$ cat src/rtl/calc_pkg.sv
// Shared constants and types for the calculator command path: token codes,
// command opcodes, error codes, FSM state encoding, and a small helper.
package calc_pkg;

  // Decoder token codes
  localparam logic [3:0] DIG_MAX      = 4'd9;
  localparam logic [3:0] TOK_SIN      = 4'd12;
  localparam logic [3:0] TOK_COS      = 4'd13;
  localparam logic [3:0] TOK_SQUARE   = 4'd14;
  localparam logic [3:0] TOK_IS_PRIME = 4'd15;

  // Operation handed to the compute unit; matches the low two bits of the
  // operator token code, so the conversion is a simple slice.
  typedef enum logic [1:0] {
    OP_SIN      = 2'd0,
    OP_COS      = 2'd1,
    OP_SQUARE   = 2'd2,
    OP_IS_PRIME = 2'd3
  } cmd_op_e;

  // Error codes reported on the one-cycle error pulse
  typedef enum logic [2:0] {
    ERR_NONE       = 3'd0,
    ERR_INVALID    = 3'd1,
    ERR_OVERFLOW   = 3'd2,
    ERR_NO_OPERAND = 3'd3,
    ERR_BUSY       = 3'd4
  } err_code_e;

  // Command assembler states
  typedef enum logic [1:0] {
    ST_IDLE  = 2'd0,
    ST_ACCUM = 2'd1,
    ST_ISSUE = 2'd2
  } state_e;

  // 10**n as a constant function, used for parameter sanity checks
  function automatic longint pow10(input int n);
    longint r;
    r = 64'sd1;
    for (int i = 0; i < n; i++) begin
      r = r * 64'sd10;
    end
    return r;
  endfunction

endpackage

$ cat src/rtl/strobe_sync.sv
// Three-flop synchroniser for an asynchronous strobe level plus a rising-edge
// detector on the synchronised copy. One event per rising edge of strobe_i.
module strobe_sync (
  input  logic clk,
  input  logic rst_n,
  input  logic strobe_i,
  output logic evt_o
);

  logic s1_q, s2_q, s3_q;

  // Shift the raw strobe through the synchroniser chain
  always_ff @(posedge clk or negedge rst_n) begin
    if (!rst_n) begin
      s1_q <= 1'b0;
      s2_q <= 1'b0;
      s3_q <= 1'b0;
    end else begin
      s1_q <= strobe_i;
      s2_q <= s1_q;
      s3_q <= s2_q;
    end
  end

  // s2 is the first metastability-safe copy; s3 is its one-cycle delay
  assign evt_o = s2_q & ~s3_q;

endmodule

$ cat src/rtl/calc_cmd_assembler.sv
// Assembles postfix calculator commands (decimal digits followed by one
// operator token) from decoder tokens and issues {op, operand} over a
// valid/ready handshake. Malformed input is reported as one-cycle error pulses.
module calc_cmd_assembler
  import calc_pkg::*;
#(
  parameter int OPERAND_W  = 16,
  parameter int MAX_DIGITS = 4
) (
  input  logic                 clk,
  input  logic                 rst_n,
  input  logic                 tok_strobe,
  input  logic [3:0]           tok_code,
  input  logic                 tok_is_number,
  input  logic                 tok_is_valid,
  output logic                 cmd_valid,
  input  logic                 cmd_ready,
  output logic [1:0]           cmd_op,
  output logic [OPERAND_W-1:0] cmd_operand,
  output logic                 err_valid,
  output logic [2:0]           err_code,
  output logic                 busy
);

  localparam int CNT_W = $clog2(MAX_DIGITS + 1);

  // The largest MAX_DIGITS-digit decimal number must fit in the operand so
  // acc*10+digit never wraps.
  if (OPERAND_W < 1 || OPERAND_W > 62 || MAX_DIGITS < 1 ||
      (pow10(MAX_DIGITS) - 64'sd1) >= (64'sd1 <<< OPERAND_W)) begin : g_bad_params
    $error("calc_cmd_assembler: 10**MAX_DIGITS-1 does not fit in OPERAND_W bits");
  end

  logic tok_evt;

  strobe_sync u_strobe_sync (
    .clk      (clk),
    .rst_n    (rst_n),
    .strobe_i (tok_strobe),
    .evt_o    (tok_evt)
  );

  state_e                 state_q, state_d;
  logic [OPERAND_W-1:0]   acc_q, acc_d;
  logic [CNT_W-1:0]       cnt_q, cnt_d;
  logic                   cmd_valid_q, cmd_valid_d;
  cmd_op_e                cmd_op_q, cmd_op_d;
  logic [OPERAND_W-1:0]   operand_q, operand_d;
  logic                   err_valid_q, err_valid_d;
  err_code_e              err_code_q, err_code_d;

  logic is_digit, is_op;

  // Token classification; anything neither digit nor operator is bad
  assign is_digit = tok_is_valid & tok_is_number;
  assign is_op    = tok_is_valid & ~tok_is_number & (tok_code >= TOK_SIN);

  // State, accumulator and output registers
  always_ff @(posedge clk or negedge rst_n) begin
    if (!rst_n) begin
      state_q     <= ST_IDLE;
      acc_q       <= '0;
      cnt_q       <= '0;
      cmd_valid_q <= 1'b0;
      cmd_op_q    <= OP_SIN;
      operand_q   <= '0;
      err_valid_q <= 1'b0;
      err_code_q  <= ERR_NONE;
    end else begin
      state_q     <= state_d;
      acc_q       <= acc_d;
      cnt_q       <= cnt_d;
      cmd_valid_q <= cmd_valid_d;
      cmd_op_q    <= cmd_op_d;
      operand_q   <= operand_d;
      err_valid_q <= err_valid_d;
      err_code_q  <= err_code_d;
    end
  end

  // Next-state logic: token handling per state and the issue handshake
  always_comb begin
    state_d     = state_q;
    acc_d       = acc_q;
    cnt_d       = cnt_q;
    cmd_valid_d = cmd_valid_q;
    cmd_op_d    = cmd_op_q;
    operand_d   = operand_q;
    err_valid_d = 1'b0;
    err_code_d  = ERR_NONE;

    case (state_q)
      ST_IDLE: begin
        if (tok_evt) begin
          if (is_digit) begin
            acc_d   = OPERAND_W'(tok_code);
            cnt_d   = CNT_W'(1);
            state_d = ST_ACCUM;
          end else if (is_op) begin
            err_valid_d = 1'b1;
            err_code_d  = ERR_NO_OPERAND;
          end else begin
            err_valid_d = 1'b1;
            err_code_d  = ERR_INVALID;
          end
        end
      end

      ST_ACCUM: begin
        if (tok_evt) begin
          if (is_digit) begin
            if (cnt_q < CNT_W'(MAX_DIGITS)) begin
              acc_d = acc_q * OPERAND_W'(10) + OPERAND_W'(tok_code);
              cnt_d = cnt_q + CNT_W'(1);
            end else begin
              err_valid_d = 1'b1;
              err_code_d  = ERR_OVERFLOW;
              acc_d       = '0;
              cnt_d       = '0;
              state_d     = ST_IDLE;
            end
          end else if (is_op) begin
            operand_d   = acc_q;
            cmd_op_d    = cmd_op_e'(tok_code[1:0]);
            cmd_valid_d = 1'b1;
            state_d     = ST_ISSUE;
          end else begin
            err_valid_d = 1'b1;
            err_code_d  = ERR_INVALID;
            acc_d       = '0;
            cnt_d       = '0;
            state_d     = ST_IDLE;
          end
        end
      end

      ST_ISSUE: begin
        // Tokens arriving while a command is pending are dropped, even in the
        // handshake cycle itself.
        if (tok_evt) begin
          err_valid_d = 1'b1;
          err_code_d  = ERR_BUSY;
        end
        if (cmd_valid_q && cmd_ready) begin
          cmd_valid_d = 1'b0;
          acc_d       = '0;
          cnt_d       = '0;
          state_d     = ST_IDLE;
        end
      end

      default: begin
        state_d = ST_IDLE;
      end
    endcase
  end

  assign cmd_valid   = cmd_valid_q;
  assign cmd_op      = cmd_op_q;
  assign cmd_operand = operand_q;
  assign err_valid   = err_valid_q;
  assign err_code    = err_code_q;
  assign busy        = (state_q != ST_IDLE);

endmodule

$ cat config.mk
export PLATFORM = asap7
export DESIGN_NAME = calc_cmd_assembler
export DESIGN_NICKNAME = d
export VERILOG_FILES = /design/src/rtl/calc_pkg.sv /design/src/rtl/strobe_sync.sv /design/src/rtl/calc_cmd_assembler.sv
export SDC_FILE = /design/constraint.sdc
export NUM_CORES = 1
export LEC_CHECK = 0
export ABC_AREA = 1
export BUFFER_PORTS_ARGS = -buffer_cell BUFx2_ASAP7_75t_R
export CAP_MARGIN = 20
export CORE_MARGIN = 1
export CORE_UTILIZATION = 60
export CORNER = WC
export CTS_CLUSTER_DIAMETER = 50
export CTS_CLUSTER_SIZE = 20
export DETAILED_ROUTE_END_ITERATION = 12
export PLACE_DENSITY = 0.82
export SYNTH_ARGS = -nofsm -noshare
export SYNTH_HDL_FRONTEND = slang
export SYNTH_SLANG_ARGS = --single-unit
$ cat constraint.sdc
# times in ps, capacitances in fF
create_clock -name clk -period 790 [get_ports clk]
set_input_delay 0 -clock clk [delete_from_list [all_inputs] [get_ports clk]]
set_output_delay 0 -clock clk [all_outputs]
set_load 5 [all_outputs]
==> results of run 1 <==
[placed cells by master, fill, tap and decap left out]
cell type    netlist  routed
TIEHIx1            1      47
OA21x2             3       3
BUFx10             0       1
NOR2x2            10      10
XNOR2x2            9       9
AOI21x1           17      17
DFFASRHQNx1       47      47
AND4x1             2       2
FAx1               1       1
XNOR2x1            2       2
INVx1             74      74
AND3x1            20      20
NOR3x1             2       2
AO21x1            34      34
NAND2x2            7       7
XOR2x2            22      22
INVx2              3       3
OAI21x1           21      21
OA211x2            1       1
AOI22x1            2       2
BUFx2             15      65
NOR2x1            45      45
AO32x1             9       9
NOR3x2             1       1
XOR2x1             4       4
OAI22x1            6       6
AND2x2            13      13
NAND2x1           40      40
OR2x2              4       4
NAND3x1            2       2
OR3x1              3       3
[power groups by stage]
stage                     Clock [mW]  Sequential, mW  Combinational, mW
after floorplan                    0          0.0573              0.153
after global placement             0          0.0620              0.152
after detailed placement           0          0.0623              0.154
after CTS                     0.0278          0.0610              0.156
after global routing          0.0296          0.0618              0.163
final                         0.0276          0.0609              0.156
[metrics by stage]
stage / hold slack (ps) / instance area [um^2] / util / instances
4_1_cts: 6.71 / 61.1 / 0.680 / 587
3_5_place_dp: 7.10 / 58.9 / 0.656 / 559
6_report: 6.33 / 61.1 / 0.680 / 587
5_1_grt: 6.30 / 61.1 / 0.680 / 587
3_3_place_gp: 6.91 / 58.9 / 0.656 / 559
2_1_floorplan: -28.2 / 56.8 / - / 478
[tightest hold or removal path, stage by stage]
cell,delay (ps)
BUFx2,19
BUFx2,23
BUFx2,23
BUFx2,27
BUFx2,57
[kinds of logic after synthesis]
group | after synthesis | synth area share
AND/OR/NAND/NOR | 149 | 0.265
buffers and inverters | 104 | 0.112
AO/OA/AOI/OAI | 93 | 0.183
flip-flops | 47 | 0.325
XOR/XNOR | 37 | 0.110
adder cells (fa/ha/maj) | 1 | 0.00372
other | 1 | 0.000798
[flip-flops by register name (all words and copies together) (netlist names)]
| name | flops |
|---|---|
| acc_q | 16 |
| u_strobe_sync.s2_q | 1 |
| u_strobe_sync.s3_q | 1 |
| cmd_valid | 1 |
| cnt_q | 3 |
| state_q | 2 |
| err_valid | 1 |
| err_code | 3 |
| cmd_operand | 16 |
| u_strobe_sync.s1_q | 1 |
| cmd_op | 2 |
[how the worst max path moves through the flow]
stage / from / end / cells after the start
after floorplan: acc_q[3] / acc_q[15] / 13
after global placement: acc_q[1] / acc_q[15] / 12
after detailed placement: acc_q[1] / acc_q[15] / 12
after CTS: acc_q[1] / acc_q[15] / 12
after global routing: acc_q[1] / acc_q[15] / 12
final: acc_q[1] / acc_q[15] / 12
[cell type report]
type	count	area [um^2]	area share
Multi-Input combinational cell	280	30.8	0.505
Sequential cell	47	17.8	0.292
Timing Repair Buffer	58	4.23	0.0692
Inverter	77	3.41	0.0558
Tie cell	47	2.06	0.0337
Tap cell	70	2.04	0.0334
Clock buffer	8	0.714	0.0117
[routing by layer]
metal  wire length (um)  GRT usage
M3                  519      0.204
M5                   22     0.0145
M6                    0          0
M2                  322      0.189
M7                    0          0
M4                   77     0.0187
==> impl_metrics.py, run 1 <==
metrics = {
    "placement": {
        "pre_cts_ws_ps": 66.5,
        "dpl.hpwl_um": 758,
        "io_buffers": 33,
        "globalplace.congestion": 0.553,
    },
    "setup_path": {
        "cp_cell_sequence": "XOR2x2 -> NAND2x2 -> INVx1 -> FAx1 -> NOR3x2 -> NAND2x2 -> NOR2x2 -> NAND2x2 -> NOR2x2 -> NAND2x2 -> NOR3x1 -> OAI21x1",
        "reg2regPathDepth": 12,
        "worst_path_max_delay_cell": "DFFASRHQNx1",
        "cp_data_arrival_time_ps": 791,
        "r2r_start": "acc_q[1]",
        "worst_setup_path_end_kind": "flop",
        "crit_top_cell": "NAND2x2",
        "start_kind": "flop",
        "cp.required_ps": 847,
        "critical_path_class": "flop to flop",
        "critPathBufInv": 1,
        "reg2reg_slack_ps": 56,
        "slowest_delay_ps": 148,
        "critical-path-top-delay-family": "simple AND/OR/NAND/NOR gates",
        "crit_fanout": 7,
        "rr_endpoint": "acc_q[15]",
    },
    "final_layout": {
        "drive_gt1_frac": 0.269,
        "fillers": 458,
        "antenna_cells": 0,
        "area_growth_pct": 11.4,
        "fin_nets": 527,
    },
    "global_route": {
        "track_usage": 0.0884,
        "overflow": 0,
        "grt_pass1_vias": 3536,
        "grt_pass1_wl_um": 1580,
        "grt_max_degree": 34,
    },
    "sta": {
        "hold_violations": 0,
        "drv_slew": 0,
        "setup_viol": 0,
        "finalWorstSetupSlack_ps": 55.9,
        "fmax_mhz": 1360,
        "slew-limit-headroom": 0.194,
        "rsz0062_at_grt": "false",
        "finalCritPeriodShare": 0.929,
        "tightest_slew_ps": 258,
        "fin_skew_ps": 9.10,
        "setup_tns_ps": 0,
        "post-route-min-period_ps": 734,
    },
    "clock_tree": {
        "cts_buffers": 5,
        "cts_tree": "done",
        "cts-root-buf": "BUFx2",
        "postCtsResizedCells": 0,
        "clk_latency_ps": 83,
        "cts.path.max_buffers": 2,
        "cts.clk_slew.worst_paths_ps": 63,
        "postCtsHoldBufs": 20,
        "h-tree-depth": 2,
        "cts_setup_buffers": 0,
        "cts.sinks": 47,
    },
    "drt": {
        "totalWireLength_um": 942,
        "via_per_inst": 6.27,
        "initialDrtViolationCount": 56,
        "ant_nets": 0,
        "firstDrtPassIters": 3,
        "routedWlPerCell_um": 1.60,
        "dr_total_vias": 3679,
        "route.detailed.drc": 0,
    },
    "power": {
        "clkPwrFrac": 0.113,
        "p_comb_frac": 0.638,
        "peakVddDrop_mv": 1.50,
        "intPower_uw": 124,
        "powerDensity_mw_per_mm2": 4000,
        "power_switching_uw": 119,
        "finalPower_uw": 244,
        "power.share.switching": 0.489,
        "cellLeakagePower_nw": 654,
        "seqPwrFrac": 0.249,
    },
    "die": {
        "start_util": 0.610,
        "ioPinCount": 34,
        "die_height_um": 11.6,
        "die_x_um": 11.6,
        "dieArea_um2": 134,
        "coreArea_um2": 89.8,
        "rows": 35,
    },
    "synthesis": {
        "syn_inst": 432,
        "ys.flop_type": "DFFASRHQNx1",
        "ys_warn_count": 1,
        "synthArstFlopShare": 1.00,
        "synth_most_common_cell": "INVx1",
        "synth_top_cells_by_area": "DFFASRHQNx1 (33%), NOR2x1 (7.2%), XOR2x2 (6.4%), NAND2x1 (6.4%), INVx1 (5.9%)",
        "synth-seq-area-share": 0.325,
        "synth_area_leader_cell": "DFFASRHQNx1",
        "synth_cell_types": 34,
        "syn_area_um2": 54.8,
        "yosys.area.top_type_share": 0.325,
        "synth-seq-cells": 47,
        "synth_area_per_cell_um2": 0.127,
        "yosys-top-cells-count": "INVx1 (74), DFFASRHQNx1 (47), NOR2x1 (45)",
    },
    "job": {
        "max-cap-violations": 0,
    },
    "hold_path": {
        "min_path_type": "input port to asynchronous set/reset pin",
    },
    "status": {
        "outcome": "complete, no violations",
    },
}
No activity file was read; power rests on OpenSTA's default activity.
==> run 2, diff against run 1 <==
--- a/config.mk
+++ b/config.mk
@@ -14,7 +14,7 @@
 export CTS_CLUSTER_DIAMETER = 50
 export CTS_CLUSTER_SIZE = 20
 export DETAILED_ROUTE_END_ITERATION = 12
-export PLACE_DENSITY = 0.82
+export PLACE_DENSITY = 0.79
 export SYNTH_ARGS = -nofsm -noshare
 export SYNTH_HDL_FRONTEND = slang
 export SYNTH_SLANG_ARGS = --single-unit
==> impl_metrics.py, run 2 (synthesized netlist as in run 1, its figures left out) <==
metrics = {
    "drt": {
        "dr_total_vias": 3639,
        "via_per_inst": 6.18,
        "routedWlPerCell_um": 1.60,
        "ant_nets": 0,
        "firstDrtPassIters": 3,
        "initialDrtViolationCount": 66,
        "totalWireLength_um": 941,
        "route.detailed.drc": 0,
    },
    "sta": {
        "slew-limit-headroom": 0.192,
        "setup_viol": 0,
        "rsz0062_at_grt": "false",
        "tightest_slew_ps": 259,
        "fmax_mhz": 1380,
        "finalCritPeriodShare": 0.919,
        "post-route-min-period_ps": 726,
        "fin_skew_ps": 8.73,
        "hold_violations": 0,
        "setup_tns_ps": 0,
        "drv_slew": 0,
    },
    "job": {
        "max-cap-violations": 0,
    },
    "die": {
        "ioPinCount": 34,
        "die_x_um": 11.6,
        "dieArea_um2": 134,
        "rows": 35,
        "start_util": 0.610,
        "coreArea_um2": 89.8,
        "die_height_um": 11.6,
    },
    "setup_path": {
        "reg2reg_slack_ps": 64,
        "cp-startpoint": "acc_q[1]",
        "crit_path_end": "acc_q[15]",
        "rr_endpoint": "acc_q[15]",
        "cp.required_ps": 849,
        "reg2regPathDepth": 12,
        "worst_setup_path_end_kind": "flop",
        "cp_cell_sequence": "XOR2x2 -> NAND2x2 -> INVx1 -> FAx1 -> NOR3x2 -> NAND2x2 -> NOR2x2 -> NAND2x2 -> NOR2x2 -> NAND2x2 -> NOR3x1 -> OAI21x1",
        "cp_data_arrival_time_ps": 785,
        "start_kind": "flop",
        "crit_top_cell": "NAND2x2",
        "crit_fanout": 7,
        "slowest_delay_ps": 148,
        "worst_path_max_delay_cell": "DFFASRHQNx1",
        "r2r_start": "acc_q[1]",
        "critical_path_class": "flop to flop",
    },
    "status": {
        "outcome": "complete, no violations",
    },
    "power": {
        "finalPower_uw": 241,
        "peakVddDrop_mv": 1.27,
        "cellLeakagePower_nw": 654,
        "powerDensity_mw_per_mm2": 3950,
    },
    "clock_tree": {
        "h-tree-depth": 2,
        "cts.path.max_buffers": 2,
        "cts-root-buf": "BUFx2",
        "cts.clk_slew.worst_paths_ps": 69,
        "cts_setup_buffers": 0,
        "clk_latency_ps": 84,
        "cts_buffers": 5,
        "cts.sinks": 47,
        "cts_tree": "done",
    },
    "global_route": {
        "grt_pass1_wl_um": 1600,
        "grt_max_degree": 34,
        "overflow": 0,
        "grt_pass1_vias": 3548,
        "track_usage": 0.0884,
    },
    "placement": {
        "io_buffers": 33,
        "dpl.hpwl_um": 750,
        "placed_cells": 560,
        "placed_area_um2": 59.0,
        "globalplace.congestion": 0.555,
    },
    "final_layout": {
        "regArea_um2": 17.8,
        "area_growth_pct": 11.5,
        "postLayoutCellArea_um2": 61.1,
        "fillers": 458,
        "drive_gt1_frac": 0.272,
        "multi_input_area_um2": 30.8,
        "final_cell_mix": "INVx1 (74), BUFx2 (66), DFFASRHQNx1 (47), TIEHIx1 (47), NOR2x1 (45)",
        "final_core_util": 0.680,
        "final_common_cell": "INVx1",
        "fin_nets": 529,
        "antenna_cells": 0,
        "final_cells": 589,
    },
    "hold_path": {
        "min_path_type": "input port to asynchronous set/reset pin",
    },
}
run 2: changes by cell type in the layout (fill, tap and decap cells not counted):
cell    previous run  this run
INVx3              0         2
BUFx2             65        66
BUFx10             1         0
run 2: power breakdown:
part / internal, mW / total, mW / switching (mW)
combinational: 0.0632 / 0.155 / 0.0915
sequential: 0.0499 / 0.0612 / 0.0112
clock: 0.00698 / 0.0249 / 0.0179
run 2: worst max-delay path, delay by kind of cell, from the launching register on:
family / cells / cell delay [ps]
xor gates and xnor gates: 1 / 79
adders and majority gates: 1 / 133
and+or+nand+nor: 8 / 291
buffers and inverters: 1 / 25
DFF: 1 / 148
AOI/OAI and AO/OA: 1 / 23
run 2: worst min-delay path by stage:
| stage | to | slack [ps] |
|---|---|---|
| finish | cmd_operand[15] | 2 |
| global route | u_strobe_sync.s1_q | 4 |
| CTS | cmd_operand[15] | 3 |
| detailed placement | u_strobe_sync.s1_q | 7 |
| global placement | u_strobe_sync.s1_q | 7 |
| floorplan | acc_q[0] | -28 |
run 2: through the flow:
step / hold WS, ps / worst slack, ps
after floorplan: -28.2 / 111
after global placement: 6.93 / 81.7
after detailed placement: 6.92 / 68.9
after CTS: 3.11 / 61.0
after global routing: 4.19 / 26.7
final: 2.31 / 64.0
run 2: metal layers:
layer  routed length (um)  vias up  GRT usage
M2                    337     1979      0.195
M7                      0        -          0
M4                     76       24     0.0193
M1                      -     1456          -
M5                     17        0     0.0108
M6                      0        0          0
M3                    509      180      0.201
run 2: layout make-up:
type                    instances  share of cell area
repair buffers                 60              0.0716
flip-flops and latches         47               0.292
multi-input cells             280               0.504
clock buffers                   6             0.00716
tie cells                      47              0.0336
well taps                      70              0.0334
inverters                      77              0.0558
clock inverters                 2             0.00239
run 2: what timing repair did:
item                                   4_1_cts  5_1_grt
endpoints found under the hold margin       24        0
hold buffers                                21        0
resized for setup                            0        0
==> run 3, diff against run 2 <==
--- a/config.mk
+++ b/config.mk
@@ -17,4 +17,6 @@
 export PLACE_DENSITY = 0.79
 export SYNTH_ARGS = -nofsm -noshare
 export SYNTH_HDL_FRONTEND = slang
+export SYNTH_HIERARCHICAL = 1
+export SYNTH_MINIMUM_KEEP_SIZE = 0
 export SYNTH_SLANG_ARGS = --single-unit
==> impl_metrics.py, run 3 <==
metrics = {
    "status": {
        "outcome": "complete, no violations",
    },
    "clock_tree": {
        "cts_setup_buffers": 0,
        "cts_buffers": 5,
        "cts.sinks": 47,
        "clk_latency_ps": 91,
        "cts-root-buf": "BUFx2",
        "cts.path.max_buffers": 2,
        "cts_tree": "done",
        "h-tree-depth": 2,
        "cts.clk_slew.worst_paths_ps": 77,
    },
    "placement": {
        "placed_area_um2": 59.4,
        "globalplace.congestion": 0.523,
        "dpl.hpwl_um": 713,
        "placed_cells": 560,
        "io_buffers": 33,
    },
    "global_route": {
        "track_usage": 0.0874,
        "grt_max_degree": 38,
        "grt_pass1_vias": 3535,
        "overflow": 0,
        "grt_pass1_wl_um": 1560,
    },
    "die": {
        "ioPinCount": 34,
        "rows": 35,
        "coreArea_um2": 90.3,
        "die_height_um": 11.6,
        "start_util": 0.611,
        "dieArea_um2": 134,
        "die_x_um": 11.6,
    },
    "drt": {
        "dr_wl_m4_um": 71,
        "totalWireLength_um": 921,
        "m3WireLength_um": 489,
        "route.detailed.drc": 0,
        "firstDrtPassIters": 3,
        "routedWlPerCell_um": 1.55,
        "via_per_inst": 6.05,
        "m2_length_um": 337,
        "ant_nets": 0,
        "dr_total_vias": 3598,
        "initialDrtViolationCount": 75,
    },
    "synthesis": {
        "synth_most_common_cell": "INVx1",
        "synth_top_cells_by_area": "DFFASRHQNx1 (32%), NOR2x1 (8.9%), NAND2x1 (7.9%), XOR2x2 (7.6%), INVx1 (5.4%)",
        "yosys.area.top_type_share": 0.323,
        "syn_inst": 435,
        "syn_area_um2": 55.2,
        "synth_cell_types": 40,
        "synth-seq-cells": 47,
        "synth-seq-area-share": 0.323,
        "ys.flop_type": "DFFASRHQNx1",
        "synthArstFlopShare": 1.00,
        "synth_area_per_cell_um2": 0.127,
        "synth_area_leader_cell": "DFFASRHQNx1",
        "yosys-top-cells-count": "INVx1 (68), NOR2x1 (56), NAND2x1 (50)",
        "ys_warn_count": 33,
    },
    "final_layout": {
        "drive_gt1_frac": 0.293,
        "postLayoutCellArea_um2": 62.3,
        "final_cells": 595,
        "fin_nets": 535,
        "area_growth_pct": 12.8,
        "final_common_cell": "INVx1",
        "final_cell_mix": "INVx1 (68), BUFx2 (66), NOR2x1 (56), NAND2x1 (50)",
        "antenna_cells": 0,
        "fillers": 467,
    },
    "setup_path": {
        "cp_cell_sequence": "INVx2 -> NAND2x1 -> AOI21x1 -> FAx1 -> INVx1 -> NAND3x1 -> NOR2x2 -> INVx3 -> NOR3x2 -> NAND2x2 -> NOR3x1 -> OAI21x1",
        "worst_path_max_delay_cell": "DFFASRHQNx1",
        "cp.required_ps": 851,
        "critical_path_class": "flop to flop",
        "reg2regPathDepth": 12,
        "reg2reg_slack_ps": 109,
        "crit_path_end": "acc_q[15]",
        "start_kind": "flop",
        "worst_setup_path_end_kind": "flop",
        "rr_endpoint": "acc_q[15]",
        "r2r_start": "acc_q[3]",
        "cp_data_arrival_time_ps": 742,
        "cp-startpoint": "acc_q[3]",
        "crit_fanout": 8,
        "slowest_delay_ps": 162,
    },
    "sta": {
        "rsz0062_at_grt": "false",
        "post-route-min-period_ps": 681,
        "fmax_mhz": 1470,
        "setup_viol": 0,
        "setup_tns_ps": 0,
        "drv_slew": 0,
        "slew-limit-headroom": 0.212,
        "hold_violations": 0,
        "tightest_slew_ps": 252,
        "finalCritPeriodShare": 0.862,
        "fin_skew_ps": 13.8,
    },
    "job": {
        "max-cap-violations": 0,
    },
    "power": {
        "peakVddDrop_mv": 1.44,
        "finalPower_uw": 251,
        "powerDensity_mw_per_mm2": 4030,
        "cellLeakagePower_nw": 650,
    },
    "hold_path": {
        "hold_start": "tok_code[0]",
        "min_path_type": "input port to flop",
    },
}
==> run 3: changes by cell type after synthesis, moves of 2 or more <==
cell and change:
XOR2x2 +4, INVx1 -6, INVx2 +3, AND3x1 -16, NAND2x2 -2, AOI21x1 +3, OA21x2 +4, NAND2x1 +10
NOR2x1 +11, AO21x1 -3, AO32x1 -2
==> run 3: final cells by class <==
class / count / area (um^2) / area share
multi-input combinational: 287 / 31.7 / 0.508
sequential: 47 / 17.8 / 0.286
timing repair buffer: 61 / 4.45 / 0.0714
inverter: 75 / 3.40 / 0.0546
tie: 47 / 2.06 / 0.0330
tap: 70 / 2.04 / 0.0328
clock inverter: 3 / 0.481 / 0.00773
clock buffer: 5 / 0.365 / 0.00585
==> run 3: layer usage <==
| metal | global-route usage | share of wire | up-vias |
|---|---|---|---|
| M1 | - | - | 1463 |
| M2 | 0.188 | 0.37 | 1968 |
| M3 | 0.195 | 0.53 | 145 |
| M4 | 0.0207 | 0.077 | 22 |
| M5 | 0.0199 | 0.025 | 0 |
| M6 | 0 | 0 | 0 |
| M7 | 0 | 0 | - |
==> run 3: critical path, delay by kind of cell (launching register included) <==
kind / cells / cell delay (ps)
buffers and inverters: 3 / 115
AND/OR/NAND/NOR: 6 / 209
AO/OA/AOI/OAI: 2 / 62
adder cells (fa/ha/maj): 1 / 104
flip-flops: 1 / 162
==> run 3: logic make-up (layout without fill, tap and decap cells) <==
logic type,count (synthesis),count (layout),share of synthesized area
other cells,2,47,0.00158
xor+xnor,38,38,0.111
fa+ha+maj,2,2,0.00607
compound gates,97,97,0.191
flops,47,47,0.323
buf+inv,99,144,0.102
simple gates,150,150,0.265
==> run 3: report_power, final <==
group | total [mW] | internal (mW) | switching [mW]
Clock | 0.0263 | 0.00703 | 0.0192
Sequential | 0.0792 | 0.0625 | 0.0166
Combinational | 0.145 | 0.0612 | 0.0835
==> run 3: repair_timing <==
| item | CTS | global route |
|---|---|---|
| endpoints found under the setup margin | 0 | 0 |
| hold buffers | 27 | 0 |
| gates resized for setup | 0 | 0 |
| hold endpoints to repair | 32 | 0 |
==> run 3: worst min-delay path by stage <==
stage,endpoint,cells after the start
global placement,u_strobe_sync/s1_q,1
global route,cmd_op[0],5
floorplan,acc_q[0],0
finish,cmd_op[0],5
CTS,u_strobe_sync/s1_q,5
detailed placement,u_strobe_sync/s1_q,1
==> run 3: per-stage QoR <==
stage / hold slack (ps) / setup WS, ps / utilization
2_1_floorplan: -28.2 / 187 / -
3_3_place_gp: 6.68 / 149 / 0.658
3_5_place_dp: 6.93 / 126 / 0.658
4_1_cts: 1.52 / 105 / 0.689
5_1_grt: 1.07 / 73.6 / 0.689
6_report: 4.93 / 109 / 0.689
